File: src/rtl/aes_pkg.sv
// Shared AES control definitions: state-mux selects, controller FSM states, round counts per key size.
package aes_pkg;

    localparam logic [1:0] SEL_INIT  = 2'b00;
    localparam logic [1:0] SEL_ROUND = 2'b01;
    localparam logic [1:0] SEL_FINAL = 2'b11;

    localparam int NR_128 = 10;
    localparam int NR_192 = 12;
    localparam int NR_256 = 14;

    typedef enum logic [1:0] {
        IDLE  = 2'd0,
        ROUND = 2'd1,
        FINAL = 2'd2,
        DONE  = 2'd3
    } state_t;

endpackage

File: src/rtl/aes_round_cnt.sv
// Round index register with load-to-1, increment, clear and hold; updates one edge after its command.
// No backpressure: the controller issues at most one command per cycle.
module aes_round_cnt #(
    parameter int W = 4
) (
    input  logic         clk,
    input  logic         rst_n,
    input  logic         load,
    input  logic         inc,
    input  logic         clr,
    output logic [W-1:0] cnt
);

    always_ff @(posedge clk or negedge rst_n) begin
        if (!rst_n) begin
            cnt <= '0;
        end else if (clr) begin
            cnt <= '0;
        end else if (load) begin
            cnt <= {{(W-1){1'b0}}, 1'b1};
        end else if (inc) begin
            cnt <= cnt + {{(W-1){1'b0}}, 1'b1};
        end
    end

endmodule

File: src/rtl/aes_round_ctrl.sv
// AES round sequencer: steers the state mux and registers its output; done NR+1 edges after start.
// Result is held on state_q with done high until out_ready; start is only sampled in IDLE.
module aes_round_ctrl
    import aes_pkg::*;
#(
    parameter int N  = 128,
    parameter int NR = NR_128
) (
    input  logic         clk,
    input  logic         rst_n,
    input  logic         start,
    input  logic [N-1:0] mux_out,
    input  logic         out_ready,
    output logic [1:0]   sel,
    output logic [3:0]   round,
    output logic [N-1:0] state_q,
    output logic         busy,
    output logic         done
);

    localparam logic [3:0] LAST_RND = 4'(NR - 1);

    state_t cur_st;
    state_t nxt_st;
    logic   cap_en;
    logic   cnt_load;
    logic   cnt_inc;
    logic   cnt_clr;

    always_ff @(posedge clk or negedge rst_n) begin
        if (!rst_n) begin
            cur_st  <= IDLE;
            state_q <= '0;
        end else begin
            cur_st <= nxt_st;
            if (cap_en) begin
                state_q <= mux_out;
            end
        end
    end

    // Outputs decode from the registered state only, so mux_out never reaches an output combinationally.
    always_comb begin
        nxt_st   = cur_st;
        sel      = SEL_INIT;
        busy     = 1'b1;
        done     = 1'b0;
        cap_en   = 1'b0;
        cnt_load = 1'b0;
        cnt_inc  = 1'b0;
        cnt_clr  = 1'b0;
        case (cur_st)
            IDLE: begin
                busy = 1'b0;
                if (start) begin
                    cap_en   = 1'b1;
                    cnt_load = 1'b1;
                    nxt_st   = ROUND;
                end
            end
            ROUND: begin
                sel     = SEL_ROUND;
                cap_en  = 1'b1;
                cnt_inc = 1'b1;
                if (round == LAST_RND) begin
                    nxt_st = FINAL;
                end
            end
            FINAL: begin
                sel    = SEL_FINAL;
                cap_en = 1'b1;
                nxt_st = DONE;
            end
            DONE: begin
                done = 1'b1;
                if (out_ready) begin
                    cnt_clr = 1'b1;
                    nxt_st  = IDLE;
                end
            end
            default: begin
                nxt_st = IDLE;
            end
        endcase
    end

    aes_round_cnt #(
        .W(4)
    ) u_round_cnt (
        .clk   (clk),
        .rst_n (rst_n),
        .load  (cnt_load),
        .inc   (cnt_inc),
        .clr   (cnt_clr),
        .cnt   (round)
    );

endmodule

File: config.mk
export PLATFORM = asap7
export DESIGN_NAME = aes_round_ctrl
export DESIGN_NICKNAME = d
export VERILOG_FILES = /design/src/rtl/aes_pkg.sv /design/src/rtl/aes_round_cnt.sv /design/src/rtl/aes_round_ctrl.sv
export SDC_FILE = /design/constraint.sdc
export NUM_CORES = 1
export LEC_CHECK = 0
export ABC_AREA = 1
export BUFFER_PORTS_ARGS = -buffer_cell BUFx4_ASAP7_75t_R
export CAP_MARGIN = 20
export CORE_UTILIZATION = 45
export CORNER = TC
export DETAILED_ROUTE_END_ITERATION = 10
export PLACE_DENSITY = 0.74
export SYNTH_ARGS = -nofsm -noshare
export SYNTH_HDL_FRONTEND = slang
export SYNTH_SLANG_ARGS = --single-unit
File: constraint.sdc
# times in ps, capacitances in fF
create_clock -name clk -period 380 [get_ports clk]
set_clock_uncertainty 20 [all_clocks]
set_input_delay 38 -clock clk [delete_from_list [all_inputs] [get_ports clk]]
set_output_delay 38 -clock clk [all_outputs]
set_load 1 [all_outputs]
File: asap7_excerpts/config.mk
# Excerpt of asap7/config.mk
# A value set with ?= is a default, which the design's own settings replace.
export DONT_USE_CELLS          = *x1p*_ASAP7* *xp*_ASAP7*
export DONT_USE_CELLS          += SDF* ICG*
export IO_PLACER_H             ?= M4
export IO_PLACER_V             ?= M5
export PLACE_DENSITY ?= 0.60
export MIN_ROUTING_LAYER       ?= M2
export MIN_CLK_ROUTING_LAYER   ?= M4
export MAX_ROUTING_LAYER       ?= M7
File: asap7_excerpts/tech.lef
# Excerpt of asap7/lef/asap7_tech_1x_201209.lef
LAYER M2
  TYPE ROUTING ;
  DIRECTION HORIZONTAL ;
  WIDTH 0.018 ;
  PITCH 0.045 0.036 ;
END M2
LAYER M3
  TYPE ROUTING ;
  DIRECTION VERTICAL ;
  PITCH 0.036 ;
  WIDTH 0.018 ;
END M3
LAYER M4
  TYPE ROUTING ;
  DIRECTION HORIZONTAL ;
  PITCH 0.048 ;
  WIDTH 0.024 ;
END M4
LAYER M5
  TYPE ROUTING ;
  DIRECTION VERTICAL ;
  PITCH 0.048 ;
  WIDTH 0.024 ;
END M5
LAYER M6
  TYPE ROUTING ;
  DIRECTION HORIZONTAL ;
  PITCH 0.064 ;
  WIDTH 0.032 ;
END M6
LAYER M7
  TYPE ROUTING ;
  DIRECTION VERTICAL ;
  PITCH 0.064 ;
  WIDTH 0.032 ;
  TYPE ROUTING ;
  DIRECTION VERTICAL ;
END M7
# Excerpt of asap7/lef/asap7sc7p5t_28_R_1x_220121a.lef
SITE asap7sc7p5t
  CLASS CORE ;
  SIZE 0.054 BY 0.270 ;
END asap7sc7p5t
File: asap7_excerpts/setRC.tcl
# Excerpt of asap7/setRC.tcl
# Resistance in kohm and capacitance in fF, per um of wire. Final timing uses extracted values instead.
set_layer_rc -layer M2 -resistance 4.62311E-02 -capacitance 1.84542E-01
set_layer_rc -layer M3 -resistance 3.63251E-02 -capacitance 1.53955E-01
set_layer_rc -layer M4 -resistance 2.03083E-02 -capacitance 1.89434E-01
set_layer_rc -layer M5 -resistance 1.93005E-02 -capacitance 1.71593E-01
set_layer_rc -layer M6 -resistance 1.18619E-02 -capacitance 1.76146E-01
set_layer_rc -layer M7 -resistance 1.25311E-02 -capacitance 1.47030E-01
set_wire_rc -signal -resistance 3.23151E-02 -capacitance 1.73323E-01
set_wire_rc -clock -resistance 5.13971E-02 -capacitance 1.44549E-01
File: asap7_excerpts/cells.lib
/* An excerpt, not the whole library; the values are those that the flow read. Cells: for some kinds
   of gate, the type with the most total area after synthesis of run 1. Some cells of the worst
   setup path after layout of run 1 are included. Some of that path's arcs have their delay table,
   in full. The other tables are samples, cut to their first index points. All files have the units
   and conditions of the first. Other cells, attributes and tables are omitted. */
/* asap7/lib/NLDM/asap7sc7p5t_AO_RVT_TT_nldm_211120.lib.gz */
library (asap7sc7p5t_AO_RVT_TT_nldm_211120) {
  delay_model : table_lookup;
  capacitive_load_unit (1,ff);
  leakage_power_unit : "1pW";
  time_unit : "1ps";
  voltage_unit : "1V";
  nom_temperature : 25;
  nom_voltage : 0.7;
  operating_conditions (PVT_0P7V_25C) {
    process : 1;
    temperature : 25;
    voltage : 0.7;
  }
  cell (AO21x1_ASAP7_75t_R) {
    area : 0.08748;
    leakage_power () {
      value : 121.333;
    }
    pin (Y) {
      direction : output;
      function : "(A1 * A2) + (B)";
    }
    pin (A1) {
      direction : input;
      capacitance : 0.556025;
      rise_capacitance : 0.556025;
      fall_capacitance : 0.547479;
    }
    pin (A2) {
      direction : input;
      capacitance : 0.57002;
      rise_capacitance : 0.57002;
      fall_capacitance : 0.56961;
    }
    pin (B) {
      direction : input;
      capacitance : 0.570737;
      rise_capacitance : 0.56451;
      fall_capacitance : 0.570737;
    }
  }
}
/* asap7/lib/NLDM/asap7sc7p5t_INVBUF_RVT_TT_nldm_220122.lib.gz */
library (asap7sc7p5t_INVBUF_RVT_TT_nldm_211120) {
  lu_table_template (delay_template_7x7_x1) {
    variable_1 : input_net_transition;
    variable_2 : total_output_net_capacitance;
  }
  cell (BUFx24_ASAP7_75t_R) {
    area : 0.4374;
    pin (Y) {
      direction : output;
      function : "A";
      timing () {
        related_pin : "A";
        timing_sense : positive_unate;
        timing_type : combinational;
        cell_fall (delay_template_7x7_x1) {
          index_1 ("5, 10, 20, 40, 80, 160, 320");
          index_2 ("23.04, 46.08, 92.16, 184.32, 368.64, 737.28, 1474.56");
          values ( \
            "27.6257, 32.8015, 41.7679, 58.3218, 90.4972, 154.448, 282.201", \
            "29.5122, 34.6494, 43.577, 60.1877, 92.3288, 156.365, 284.074", \
            "33.0749, 38.2496, 47.2274, 63.7772, 95.9664, 159.92, 287.655", \
            "40.3835, 45.5676, 54.557, 71.0501, 103.202, 167.134, 294.878", \
            "51.9473, 57.3235, 66.4244, 83.1014, 115.293, 179.251, 306.961", \
            "68.1914, 73.9716, 83.4696, 100.399, 132.6, 196.875, 324.333", \
            "90.1594, 96.4879, 106.558, 124.016, 156.633, 220.908, 348.099" \
          );
        }
      }
    }
    pin (A) {
      direction : input;
      capacitance : 2.35026;
      rise_capacitance : 2.34978;
      fall_capacitance : 2.35026;
    }
  }
  cell (INVx1_ASAP7_75t_R) {
    area : 0.04374;
    leakage_power () {
      value : 51.1588;
    }
    pin (Y) {
      direction : output;
      function : "!A";
    }
    pin (A) {
      direction : input;
      capacitance : 0.619928;
      rise_capacitance : 0.619928;
      fall_capacitance : 0.619647;
    }
  }
  cell (INVx3_ASAP7_75t_R) {
    area : 0.0729;
    pin (Y) {
      direction : output;
      function : "!A";
      timing () {
        related_pin : "A";
        timing_sense : negative_unate;
        timing_type : combinational;
        cell_rise (delay_template_7x7_x1) {
          index_1 ("5, 10, 20, 40, 80, 160, 320");
          index_2 ("1.44, 2.88, 5.76, 11.52, 23.04, 46.08, 92.16");
          values ( \
            "5.67439, 7.67368, 11.4875, 19.1466, 34.3457, 64.7798, 125.608", \
            "7.34111, 9.49277, 13.3293, 20.9663, 36.239, 66.6244, 127.381", \
            "9.74644, 12.6132, 17.0909, 24.6852, 39.9343, 70.3694, 131.102", \
            "12.9711, 17.0825, 23.2044, 32.3012, 47.6313, 77.7937, 138.528", \
            "17.4145, 23.0968, 31.5099, 44.1466, 62.6598, 93.1157, 153.597", \
            "23.4806, 31.1677, 43.0006, 60.4669, 86.3194, 123.729, 184.515", \
            "31.9777, 42.3692, 58.5089, 82.7628, 118.345, 170.344, 244.917" \
          );
        }
      }
    }
    pin (A) {
      direction : input;
      capacitance : 1.76686;
      rise_capacitance : 1.76574;
      fall_capacitance : 1.76686;
    }
  }
}
/* asap7/lib/NLDM/asap7sc7p5t_OA_RVT_TT_nldm_211120.lib.gz */
library (asap7sc7p5t_OA_RVT_TT_nldm_211120) {
  power_lut_template (power_template_7x7_x1) {
    variable_1 : input_transition_time;
    variable_2 : total_output_net_capacitance;
  }
  cell (OA21x2_ASAP7_75t_R) {
    area : 0.10206;
    leakage_power () {
      value : 177.822;
    }
    pin (Y) {
      direction : output;
      function : "(A1 * B) + (A2 * B)";
      internal_power () {
        related_pin : "B";
        when : "(!A1 * A2)";
        rise_power (power_template_7x7_x1) {
          index_1 ("5, 10, 20");
          index_2 ("1.44, 2.88, 5.76");
          values ( \
            "0.171632, 0.179926, 0.188341", \
            "0.167973, 0.176017, 0.184647", \
            "0.163838, 0.167562, 0.176935" \
          );
        }
      }
    }
    pin (A1) {
      direction : input;
      capacitance : 0.554684;
      rise_capacitance : 0.547145;
      fall_capacitance : 0.554684;
    }
    pin (A2) {
      direction : input;
      capacitance : 0.584891;
      rise_capacitance : 0.583924;
      fall_capacitance : 0.584891;
    }
    pin (B) {
      direction : input;
      capacitance : 0.572654;
      rise_capacitance : 0.572654;
      fall_capacitance : 0.565111;
    }
  }
}
/* asap7/lib/NLDM/asap7sc7p5t_SEQ_RVT_TT_nldm_220123.lib */
library (asap7sc7p5t_SEQ_RVT_TT_nldm_220123) {
  lu_table_template (delay_template_7x7) {
    variable_1 : input_net_transition;
    variable_2 : total_output_net_capacitance;
  }
  power_lut_template (passive_power_template_7x1) {
    variable_1 : input_transition_time;
  }
  cell (DFFASRHQNx1_ASAP7_75t_R) {
    area : 0.37908;
    leakage_power () {
      value : 288.555;
    }
    pin (QN) {
      direction : output;
      function : "IQN";
      timing () {
        related_pin : "CLK";
        timing_sense : non_unate;
        timing_type : rising_edge;
        cell_fall (delay_template_7x7) {
          index_1 ("5, 10, 20, 40, 80, 160, 320");
          index_2 ("0.72, 1.44, 2.88, 5.76, 11.52, 23.04, 46.08");
          values ( \
            "52.3163, 58.133, 67.2161, 80.6453, 102.26, 141.037, 216.121", \
            "54.0278, 59.8579, 68.9454, 82.3745, 103.994, 142.767, 217.848", \
            "57.3852, 63.2169, 72.3062, 85.7377, 107.359, 146.133, 221.215", \
            "63.0432, 68.8819, 77.9739, 91.4094, 113.046, 151.79, 226.828", \
            "71.2421, 77.1001, 86.1947, 99.6339, 121.274, 160.028, 235.072", \
            "82.509, 88.3227, 97.4044, 110.844, 132.466, 171.227, 246.26", \
            "97.6352, 103.419, 112.47, 125.896, 147.549, 186.348, 261.403" \
          );
        }
      }
    }
    pin (CLK) {
      direction : input;
      capacitance : 0.462899;
      rise_capacitance : 0.462899;
      fall_capacitance : 0.461096;
      internal_power () {
        when : "(!D * !RESETN * !SETN * !QN)";
        rise_power (passive_power_template_7x1) {
          index_1 ("5, 10, 20");
          values ( \
            "0.267014, 0.264108, 0.259228" \
          );
        }
      }
    }
    pin (D) {
      direction : input;
      capacitance : 0.561679;
      rise_capacitance : 0.561679;
      fall_capacitance : 0.558755;
    }
    pin (RESETN) {
      direction : input;
      capacitance : 0.73979;
      rise_capacitance : 0.73979;
      fall_capacitance : 0.737324;
    }
    pin (SETN) {
      direction : input;
      capacitance : 1.07945;
      rise_capacitance : 1.07724;
      fall_capacitance : 1.07945;
    }
    ff (IQN,IQNN) {
      clear : "!SETN";
      clocked_on : "CLK";
      next_state : "!D";
      preset : "!RESETN";
    }
  }
}
After elaboration in Yosys (flattened, before gate mapping):

Cells that the tools add are included.

* register bits: 134
* bits of input ports: 132
* output and inout bits: 136
* word-level logic and storage cells: 31

* add/sub/neg operators: 1
* eq/ne operators: 7
* mux-type cells: 16
* reduce and logical (&&, ||, !) cells: 4

Operator list (number)
* 4-bit 2-to-1 mux: 3
* 2-bit one-hot mux with 4 select lines: 1
* 1-bit 2-to-1 mux: 7
* 2-bit 2-to-1 mux: 3
* 2-bit inequality test, second input constant: 3
* 4-bit by 1-bit adder with 4-bit output, second input constant: 1
* 2-bit == test, second input constant: 2
* 4-bit == test, second input constant: 1
* 2-bit one-hot mux with 2 select lines: 1
* 3-bit AND reduction: 1
* 3-bit nonzero test: 1
* 2-bit by 1-bit == test with 1-bit output, second input constant: 1
* 2-bit logical NOT: 1
* 1-bit one-hot mux with 2 select lines: 1
* 2-bit OR reduction: 1

Logic depth before layout (Yosys ltp):

Gate-level depths: netlist of run 1.

* depth in word-level cells: 5
* gate-level depth with buffers: 7

By module:

A second synthesis of run 1 with hierarchy kept.

* cells, all modules: 730
* area total of the unflattened synthesis: 96.928 µm²

By module, submodules not included
* aes_round_ctrl: times used 1, cells an instance 705, area an instance 93.399 µm², seq. area each 49.280 µm²
* aes_round_cnt: times used 1, cells an instance 25, area an instance 3.528 µm², seq. area each 1.516 µm²

Least setup slack after synthesis of run 1:

No wires, ideal clock.

* kind: reg2reg
* from: register cur_st[1]
* to: register state_q[73]
* arrival time: 215.9 ps
* slack: 125.3 ps
* stages on the path, launching flop included: 7
* path buffers: 3
* period minus slack after synthesis: 254.7 ps
* cell sequence: DFFASRHQNx1 > BUFx12f > XNOR2x1 > NAND2x2 > BUFx4f > BUFx4f > OA21x2

* word-level cells in the longest chain between the ends: 3

Ends and longest elaborated chain
* start, declared: RTL line aes_round_ctrl.sv:23 `state_t cur_st;`
* start signal, assigned: RTL line aes_round_ctrl.sv:35 `cur_st <= nxt_st;`
* 2-bit by 1-bit == test with 1-bit output / 2-bit == test (equally long branches): RTL line aes_round_ctrl.sv:52 `case (cur_st)`
* 2-bit OR reduction (no source line)
* 1-bit one-hot mux with 2 select lines *: RTL line aes_round_ctrl.sv:52
* end signal, assigned: RTL line aes_round_ctrl.sv:37 `state_q <= mux_out;`
* end, declared: RTL line aes_round_ctrl.sv:16 `output logic [N-1:0] state_q,`

Mark *: on every way between the ends. The rest lies on a longest branch, timed or not.
A chain may end at the register's enable or synchronous reset.

Worst setup path after layout of run 1:

* from: register cur_st[1]
* to: output sel[0]

* word-level cells in the longest chain between the ends: 2

Ends and longest elaborated chain
* 2-bit == test / 2-bit by 1-bit == test with 1-bit output (equally long branches): RTL line aes_round_ctrl.sv:52
* 2-bit one-hot mux with 2 select lines *: RTL line aes_round_ctrl.sv:52
* end, declared: RTL line aes_round_ctrl.sv:14 `output logic [1:0] sel,`

Marks and branches as above.

Use of the excerpt's cells after synthesis of run 1:

Instances and area
* DFFASRHQNx1: number 134, total area 50.797 µm²
* OA21x2: number 128, total area 13.064 µm²
* AO21x1: number 129, total area 11.285 µm²
* INVx1: number 138, total area 6.036 µm²
* other types (17): number 87, total area 9.725 µm²
* total: number 616, total area 90.906 µm²

Slew, load and delay along the final worst setup path of run 1:

Loads are pin plus wire capacitance. Wire resistance can move a delay away from a plain table lookup.

* kind: reg2out
* launch clock arrival: 81.6 ps

Arc by arc
* DFFASRHQNx1: timing arc CLK to QN, edges rise to fall, input wire delay 0.0 ps, input transition 14.6 ps, fanout 3, output load 4.95 fF, cell delay 80.0 ps, arrival at the output 161.7 ps
* XNOR2x1: timing arc B to Y, edges fall to fall, input wire delay 0.1 ps, input transition 53.9 ps, fanout 4, output load 8.19 fF, cell delay 53.3 ps, arrival at the output 215.1 ps
* BUFx24: timing arc A to Y, edges fall to fall, input wire delay 0.5 ps, input transition 62.9 ps, fanout 33, output load 25.75 fF, cell delay 45.0 ps, arrival at the output 260.6 ps
* INVx3: timing arc A to Y, edges fall to rise, input wire delay 9.4 ps, input transition 36.7 ps, fanout 1, output load 0.89 fF, cell delay 10.9 ps, arrival at the output 280.9 ps
* BUFx4: timing arc A to Y, edges rise to rise, input wire delay 0.1 ps, input transition 11.9 ps, fanout 1, output load 1.19 fF, cell delay 23.8 ps, arrival at the output 304.7 ps

* arrival time: 304.8 ps
* required time: 322.0 ps
* slack: 17.2 ps

==> flow_metrics.tcl, run 1 <==
set metrics [dict create \
    synthFlopType "DFFASRHQNx1" \
    rows 52 \
    tns_ps 0 \
    drive_gt1_frac 0.555 \
    worstHoldStart "out_ready" \
    synth_most_common_cell "INVx1" \
    die-area_um2 263 \
    num-nets-final 1401 \
    hpwlAfterDp_mm 1.56 \
    synth-async-reset-ratio 1.00 \
    gp_congestion 0.556 \
    hold_violations 0 \
    coreArea_um2 199 \
    m2_length_um 835 \
    seq_area_frac_synth 0.559 \
    grt_pass1_wl_mm 3.82 \
    fp.dieH_um 16.2 \
    cts_buffer_depth 2 \
    startpoint_type "flop" \
    tightest_slew_ps 159 \
    fill_cells 883 \
    m4WireLength_um 389 \
    htreeDepth 4 \
    clkTransAtPathRegs_ps 15 \
    clock-sinks 134 \
    grt_pass1_vias 7593 \
    ios 268 \
    cts_buffers 17 \
    clkLatencyLatePin_ps 82 \
    fin_cells 1385 \
    synth_commonest_cells "INVx1 (138), DFFASRHQNx1 (134), AO21x1 (129)" \
    synthDistinctLibCells 21 \
    relSlewSlack 0.502 \
    grt_max_degree 130 \
    drt_iter0_markers 241 \
    synth_area_leader_cell "DFFASRHQNx1" \
    critical_path_class "reg -> out" \
    cts_tree "built" \
    postSynthAreaPerCell_um2 0.148 \
    fin_crit_ps 363 \
    power_density_nw_per_um2 20000 \
    drtAntennaViolNets 0 \
    slew_viol_final 0 \
    worstPathArrival_ps 305 \
    end_kind "output port" \
    crit_start "cur_st[1]" \
    die_w_um 16.2 \
    final.period_utilization 0.955 \
    setup_viol 0 \
    drc_errors 0 \
    syn_area_um2 90.9 \
    crit_fanout 33 \
    hp-class "in -> reg" \
    dr_wl_m3_mm 1.18 \
    clock_tree.root_cell "BUFx4" \
    drt_first_pass_iters 4 \
    yosys_warnings 1 \
    dp.cells 1085 \
    drv_cap 0 \
    antenna_cells 0 \
    port_buffers 267 \
    ir_worst_vdd_mv 6.45 \
    reg2reg_from "cur_st[1]" \
    cp.required_ps 322 \
    synthTopCellsByArea "DFFASRHQNx1 (56%), OA21x2 (14%), AO21x1 (12%), INVx1 (6.6%), BUFx6f (2.6%)" \
    finalWirelength_mm 2.53 \
    rsz0062_at_grt "no" \
    max_freq_ghz 2.76 \
    wire_per_inst_um 1.83 \
    grt_usage 0.113 \
    syn-instance-count 616 \
    synth_top_area_frac 0.559 \
    grt_overflow 0 \
    via_per_inst 6.01 \
    vias 8321 \
    ys_ff_latch 134 \
    initial_utilization 0.458 \
    status "finished, final reports clean" \
    syn2layout_area_growth_pct 63.4 \
    leakagePower_nw 115 \
]
==> critical path, stage by stage, from the launching register on <==
cell,delay (ps)
DFFASRHQNx1,80
XNOR2x1,53
BUFx24,45
INVx3,11
BUFx4,24
==> per-stage QoR <==
stage,hold slack [ps],total power (W),cell area [µm²],util,setup slack [ps]
after global placement,51.7,0.00246,123,0.621,102
after CTS,-25.7,0.00292,145,0.728,11.6
after global routing,3.42,0.00308,149,0.748,1.94
final,6.35,0.00298,149,0.748,17.2
after detailed placement,51.8,0.00247,123,0.621,99.9
after floorplan,-3.16,0.00209,96.7,-,125
==> cell usage in the layout (no fill, tap or decap), drive strengths merged <==
master     netlist  final
TIEHI            1    134
BUF             45    567
DFFASRHQN      134    134
AND2             2      2
XNOR2            1      1
AND3             2      2
NOR3             2      2
NAND2           13     13
NOR2             9      9
OAI21            3      3
OA21           128    128
NAND3            4      4
AOI21            4      4
INV            139    149
AO21           129    129
==> registers in the layout, summed over array words and instances, names as in the netlist <==
signal,flops
u_round_cnt.cnt,4
state_q,128
cur_st,2
==> cell families (layout without fill, tap and decap cells) <==
logic type / after synthesis / count (layout) / synth area share
simple gates: 32 / 32 / 0.0377
flops: 134 / 134 / 0.559
xor+xnor: 1 / 1 / 0.00192
other cells: 1 / 134 / 0.000481
compound gates: 264 / 264 / 0.277
buf+inv: 184 / 716 / 0.124
==> power breakdown <==
part | total [W] | switching (W) | internal (W)
Sequential | 0.000842 | 0.0000699 | 0.000772
Clock | 0.000400 | 0.000173 | 0.000227
Combinational | 0.00173 | 0.000757 | 0.000977
Total | 0.00298 | 0.000999 | 0.00198
==> area by class of cell <==
cell class / count / area (µm²) / area share
repair buffers: 546 / 49.1 / 0.330
well taps: 104 / 3.03 / 0.0204
tie cells: 134 / 5.86 / 0.0395
multi-input cells: 297 / 28.8 / 0.194
clock inverters: 10 / 0.875 / 0.00589
inverters: 139 / 6.12 / 0.0412
clock buffers: 21 / 3.99 / 0.0269
flip-flops and latches: 134 / 50.8 / 0.342
==> path summary, 6_finish.rpt <==
path	end	slack (ps)	depth (start not counted)
min	u_round_cnt.cnt[0]	6	6
min reg2reg	state_q[120]	52	2
max reg2reg	state_q[18]	55	4
min in group asynchronous	state_q[38]	9	5
max	sel[0]	17	4
max in group asynchronous	state_q[113]	265	5
==> metal layers <==
layer  vias up  track usage  share of wire
M7           -            0              0
M6           0            0              0
M5           0       0.0375          0.047
M4         141       0.0551           0.15
M3         705        0.212           0.47
M2        4359        0.256           0.33
M1        3116            -              -
==> timing repair <==
| action | in CTS | in global routing |
|---|---|---|
| endpoints found under the hold margin | 196 | 22 |
| endpoints found under the setup margin | 0 | 1 |
| hold buffers | 224 | 41 |
| setup buffers | 0 | 2 |
No activity file was read; power rests on OpenSTA's default activity.
==> inputs of run 2 (changes only) <==
--- a/config.mk
+++ b/config.mk
@@ -11,6 +11,7 @@
 export CORE_UTILIZATION = 45
 export CORNER = TC
 export DETAILED_ROUTE_END_ITERATION = 10
+export GPL_TIMING_DRIVEN = 0
 export PLACE_DENSITY = 0.74
 export SYNTH_ARGS = -nofsm -noshare
 export SYNTH_HDL_FRONTEND = slang
==> flow_metrics.tcl, run 2 (same netlist as run 1, synthesis figures left out) <==
set metrics [dict create \
    stdcell_area_um2 152 \
    num-nets-final 1435 \
    wire_per_inst_um 1.84 \
    power_density_nw_per_um2 20500 \
    vias 8469 \
    rsz0062_at_grt "no" \
    end_kind "output port" \
    die-area_um2 263 \
    relSlewSlack 0.357 \
    drt_iter0_markers 178 \
    layout_commonest_cell "BUFx2" \
    hp-class "in -> async" \
    mostFrequentLayoutCells "BUFx2 (280), BUFx4 (268), INVx1 (138)" \
    rrSetupSlack_ps 99 \
    htreeDepth 4 \
    grt_pass1_wl_mm 3.89 \
    hpwlAfterDp_mm 1.67 \
    startpoint_type "flop" \
    cp.required_ps 322 \
    drive_gt1_frac 0.565 \
    totalPowerFinal_w 0.00311 \
    largest_register_ffs 128 \
    clock-sinks 134 \
    port_buffers 267 \
    cts_setup_buffers 0 \
    clkTransAtPathRegs_ps 15 \
    setup_viol 0 \
    antenna_cells 0 \
    r2r_end "state_q[46]" \
    clock_tree.root_cell "BUFx4" \
    endpoint "sel[0]" \
    grt_pass1_vias 7944 \
    finalWirelength_mm 2.61 \
    grt_overflow 0 \
    slew_viol_final 0 \
    tightest_slew_ps 206 \
    worstPathArrival_ps 305 \
    fin_ws_ps 17.4 \
    fin_crit_ps 363 \
    initial_utilization 0.458 \
    critical_path_class "reg -> out" \
    drc_errors 0 \
    drv_cap 0 \
    drtAntennaViolNets 0 \
    syn2layout_area_growth_pct 67.0 \
    final.period_utilization 0.954 \
    largestRegisters "state_q (128), u_round_cnt.cnt (4), cur_st (2)" \
    place_ws_ps 97.4 \
    top_register "state_q" \
    rows 52 \
    status "finished, final reports clean" \
    grt_max_degree 135 \
    ios 268 \
    max_freq_ghz 2.76 \
    ir_worst_vdd_mv 6.32 \
    drt_first_pass_iters 4 \
    via_per_inst 5.97 \
    tns_ps 0 \
    crit_start "cur_st[1]" \
    fin_hold_ws_ps 8.11 \
    placed_cell_area_um2 127 \
    reg2reg_from "cur_st[1]" \
    ff2ff_path_depth 6 \
    clkLatencyLatePin_ps 83 \
    cts_buffers 17 \
    grt_usage 0.116 \
    die_w_um 16.2 \
    fp.dieH_um 16.2 \
    leakagePower_nw 119 \
    crit_fanout 10 \
    hold_violations 0 \
    cts_buffer_depth 2 \
    cts_tree "built" \
    coreArea_um2 199 \
    gp_congestion 0.565 \
]
run 2: cell types whose count changed in the layout (fill, tap and decap cells not counted), sizes merged:
cell,change
INV,+1
BUF,+32
run 2: metrics by stage:
stage / util / cells
finish: 0.764 / 1418
floorplan: - / 749
global route: 0.764 / 1418
detailed placement: 0.639 / 1120
CTS: 0.748 / 1382
global placement: 0.639 / 1120
run 2: repair_timing:
item,in CTS,in global routing
hold buffers,232,34
gates resized for setup,0,1
setup endpoints to repair,0,1
endpoints found under the hold margin,131,63
run 2: worst min-delay path by stage:
stage	from	end	slack (ps)	depth (start not counted)
after floorplan	rst_n	cur_st[0]	-3	0
after global placement	state_q[32]	state_q[32]	52	2
after detailed placement	state_q[101]	state_q[101]	52	2
after CTS	mux_out[53]	state_q[53]	-25	3
after global routing	mux_out[126]	state_q[126]	3	5
final	rst_n	state_q[68]	8	5
run 2: area by class of cell:
| cell class | instances | area (µm²) |
|---|---|---|
| Tie cell | 134 | 5.86 |
| Multi-Input combinational cell | 297 | 28.8 |
| Timing Repair Buffer | 535 | 47.4 |
| Sequential cell | 134 | 50.8 |
| Inverter | 139 | 6.09 |
| Clock buffer | 19 | 3.72 |
| Tap cell | 104 | 3.03 |
| Buffer | 45 | 5.22 |
| Clock inverter | 11 | 0.948 |
| Fill cell | 880 | 46.8 |
run 2: metal layers:
metal | track usage | vias up | routed length [µm]
M7 | 0 | - | 0
M3 | 0.224 | 683 | 1240
M4 | 0.0463 | 155 | 376
M1 | - | 3182 | -
M2 | 0.262 | 4449 | 871
M6 | 0 | 0 | 0
M5 | 0.0394 | 0 | 123
run 2: where the power goes:
group / total, W / internal (W) / switching [W]
Sequential: 0.000838 / 0.000772 / 0.0000661
Clock: 0.000391 / 0.000215 / 0.000176
Combinational: 0.00188 / 0.00107 / 0.000808
run 2: critical path, cell delays in order, from the launching register on:
cell and delay (ps):
DFFASRHQNx1 67, BUFx12f 28, XNOR2x1 32, BUFx3 37, INVx1 11, BUFx2 19
BUFx4 25
==> inputs of run 3 (changes only) <==
--- a/config.mk
+++ b/config.mk
@@ -5,7 +5,7 @@
 export SDC_FILE = /design/constraint.sdc
 export NUM_CORES = 1
 export LEC_CHECK = 0
-export ABC_AREA = 1
+export ABC_AREA = 0
 export BUFFER_PORTS_ARGS = -buffer_cell BUFx4_ASAP7_75t_R
 export CAP_MARGIN = 20
 export CORE_UTILIZATION = 45
==> flow_metrics.tcl, run 3 <==
set metrics [dict create \
    fin_crit_ps 340 \
    placed_cell_area_um2 127 \
    totalPowerFinal_w 0.00268 \
    synthFlopType "DFFASRHQNx1" \
    drt_iter0_markers 169 \
    crit_start "cur_st[1]" \
    clock-sinks 134 \
    hp-class "in -> reg" \
    syn2layout_area_growth_pct 64.5 \
    grt_usage 0.112 \
    grt_overflow 0 \
    drive_gt1_frac 0.562 \
    r2r_end "state_q[47]" \
    synth-async-reset-ratio 1.00 \
    rows 52 \
    die-area_um2 262 \
    syn-instance-count 596 \
    stdcell_area_um2 149 \
    grt_pass1_wl_mm 3.76 \
    drt_first_pass_iters 2 \
    cts_buffer_depth 2 \
    tns_ps 0 \
    initial_utilization 0.456 \
    drv_cap 0 \
    relSlewSlack 0.393 \
    synth_most_common_cell "INVx1" \
    max_freq_ghz 2.94 \
    largestRegisters "state_q (128), u_round_cnt.cnt (4), cur_st (2)" \
    port_buffers 267 \
    rrSetupSlack_ps 117 \
    tightest_slew_ps 194 \
    mostFrequentLayoutCells "BUFx4 (268), BUFx2 (233), INVx1 (135)" \
    clkTransAtPathRegs_ps 15 \
    synthTopCellsByArea "DFFASRHQNx1 (56%), OA21x2 (14%), OR3x1 (12%), INVx1 (6.5%), BUFx12f (3.5%)" \
    vias 8242 \
    largest_register_ffs 128 \
    crit_family "buffers and inverters" \
    die_w_um 16.2 \
    synth_top_area_frac 0.561 \
    leakagePower_nw 123 \
    clkLatencyLatePin_ps 82 \
    power_density_nw_per_um2 18000 \
    gp_congestion 0.562 \
    crit_top_cell "BUFx6f" \
    htreeDepth 4 \
    path_depth 5 \
    crit_path_cell_trace "BUFx6f -> NOR2x2 -> BUFx4f -> BUFx6f -> BUFx4" \
    ir_worst_vdd_mv 5.93 \
    seq_area_frac_synth 0.561 \
    crit_fanout 10 \
    drtAntennaViolNets 0 \
    synth_area_leader_cell "DFFASRHQNx1" \
    top_register "state_q" \
    fin_hold_ws_ps 2.82 \
    endpoint "done" \
    status "finished, final reports clean" \
    fp.dieH_um 16.2 \
    critPathMaxStageDelay_ps 60 \
    setup_viol 0 \
    wire_per_inst_um 1.88 \
    end_kind "output port" \
    yosys_warnings 1 \
    hold_violations 0 \
    slew_viol_final 0 \
    drc_errors 0 \
    synthDistinctLibCells 24 \
    ys_ff_latch 134 \
    layout_commonest_cell "BUFx4" \
    syn_area_um2 90.6 \
    worstPathArrival_ps 282 \
    critical_path_class "reg -> out" \
    grt_pass1_vias 7466 \
    final.period_utilization 0.894 \
    cp.required_ps 322 \
    clock_tree.root_cell "BUFx4" \
    ios 268 \
    cts_buffers 17 \
    critPathSlowestCell "DFFASRHQNx1" \
    antenna_cells 0 \
    hpwlAfterDp_mm 1.63 \
    grt_max_degree 135 \
    postSynthAreaPerCell_um2 0.152 \
    coreArea_um2 199 \
    reg2reg_from "cur_st[1]" \
    num-nets-final 1375 \
    via_per_inst 6.06 \
    cts_tree "built" \
    rsz0062_at_grt "no" \
    finalWirelength_mm 2.55 \
    startpoint_type "flop" \
    ff2ff_path_depth 6 \
    cp_num_buf_inv 4 \
    synth_commonest_cells "INVx1 (135), DFFASRHQNx1 (134), OR3x1 (129)" \
]
[run 3: worst min path at each step]
| stage | slack, ps | cells after the start | to | from |
|---|---|---|---|---|
| 3_5_place_dp | 42 | 1 | u_round_cnt.cnt[2] | u_round_cnt.cnt[2] |
| 3_3_place_gp | 42 | 1 | u_round_cnt.cnt[2] | u_round_cnt.cnt[2] |
| 6_report | 3 | 4 | state_q[98] | mux_out[98] |
| 4_1_cts | 0.04 | 4 | state_q[119] | mux_out[119] |
| 5_1_grt | -0.4 | 4 | state_q[126] | mux_out[126] |
| 2_1_floorplan | -3 | 0 | cur_st[0] | rst_n |
[run 3: area by class of cell]
cell class,instances,area [µm²]
flip-flops and latches,134,50.8
clock buffers,22,4.23
fillers,930,49.6
clock inverters,9,0.802
plain buffers,45,6.77
tie cells,134,5.86
well taps,104,3.03
multi-input cells,281,27.1
inverters,135,5.90
repair buffers,495,44.6
[run 3: metal layers]
layer	routed length [µm]	share of wire	track usage	vias to the layer above
M6	0	0	0	0
M1	-	-	-	3054
M5	115	0.045	0.0348	0
M2	852	0.33	0.247	4365
M3	1210	0.47	0.214	681
M4	375	0.15	0.0574	142
M7	0	0	0	-
[run 3: logic make-up after synthesis]
logic type / count (synthesis) / share of synthesized area
XOR/XNOR: 1 / 0.00177
AND/OR/NAND/NOR: 142 / 0.140
other: 1 / 0.000483
flip-flops: 134 / 0.561
buffers and inverters: 180 / 0.140
AO/OA/AOI/OAI: 138 / 0.157
[run 3: where the power goes]
part           internal [W]  switching, W  leakage [nW]
clock network      0.000239      0.000173          7.20
logic              0.000877      0.000604          91.3
registers          0.000720     0.0000664          24.4
[run 3: worst min-delay path, cell delays in order]
cell and delay [ps]:
BUFx2 15, BUFx4 24, OR3x1 26, OA21x2 17
[run 3: through the flow]
step	instances	setup slack (ps)	utilization
floorplan	729	143	-
global placement	1100	124	0.638
detailed placement	1100	125	0.638
CTS	1301	37.9	0.726
global route	1359	27.4	0.751
finish	1359	40.4	0.751
[run 3: what timing repair did]
action / CTS / global route
setup buffers: 0 / 0
gates resized for setup: 0 / 0
hold buffers: 170 / 56
endpoints found under the hold margin: 134 / 93
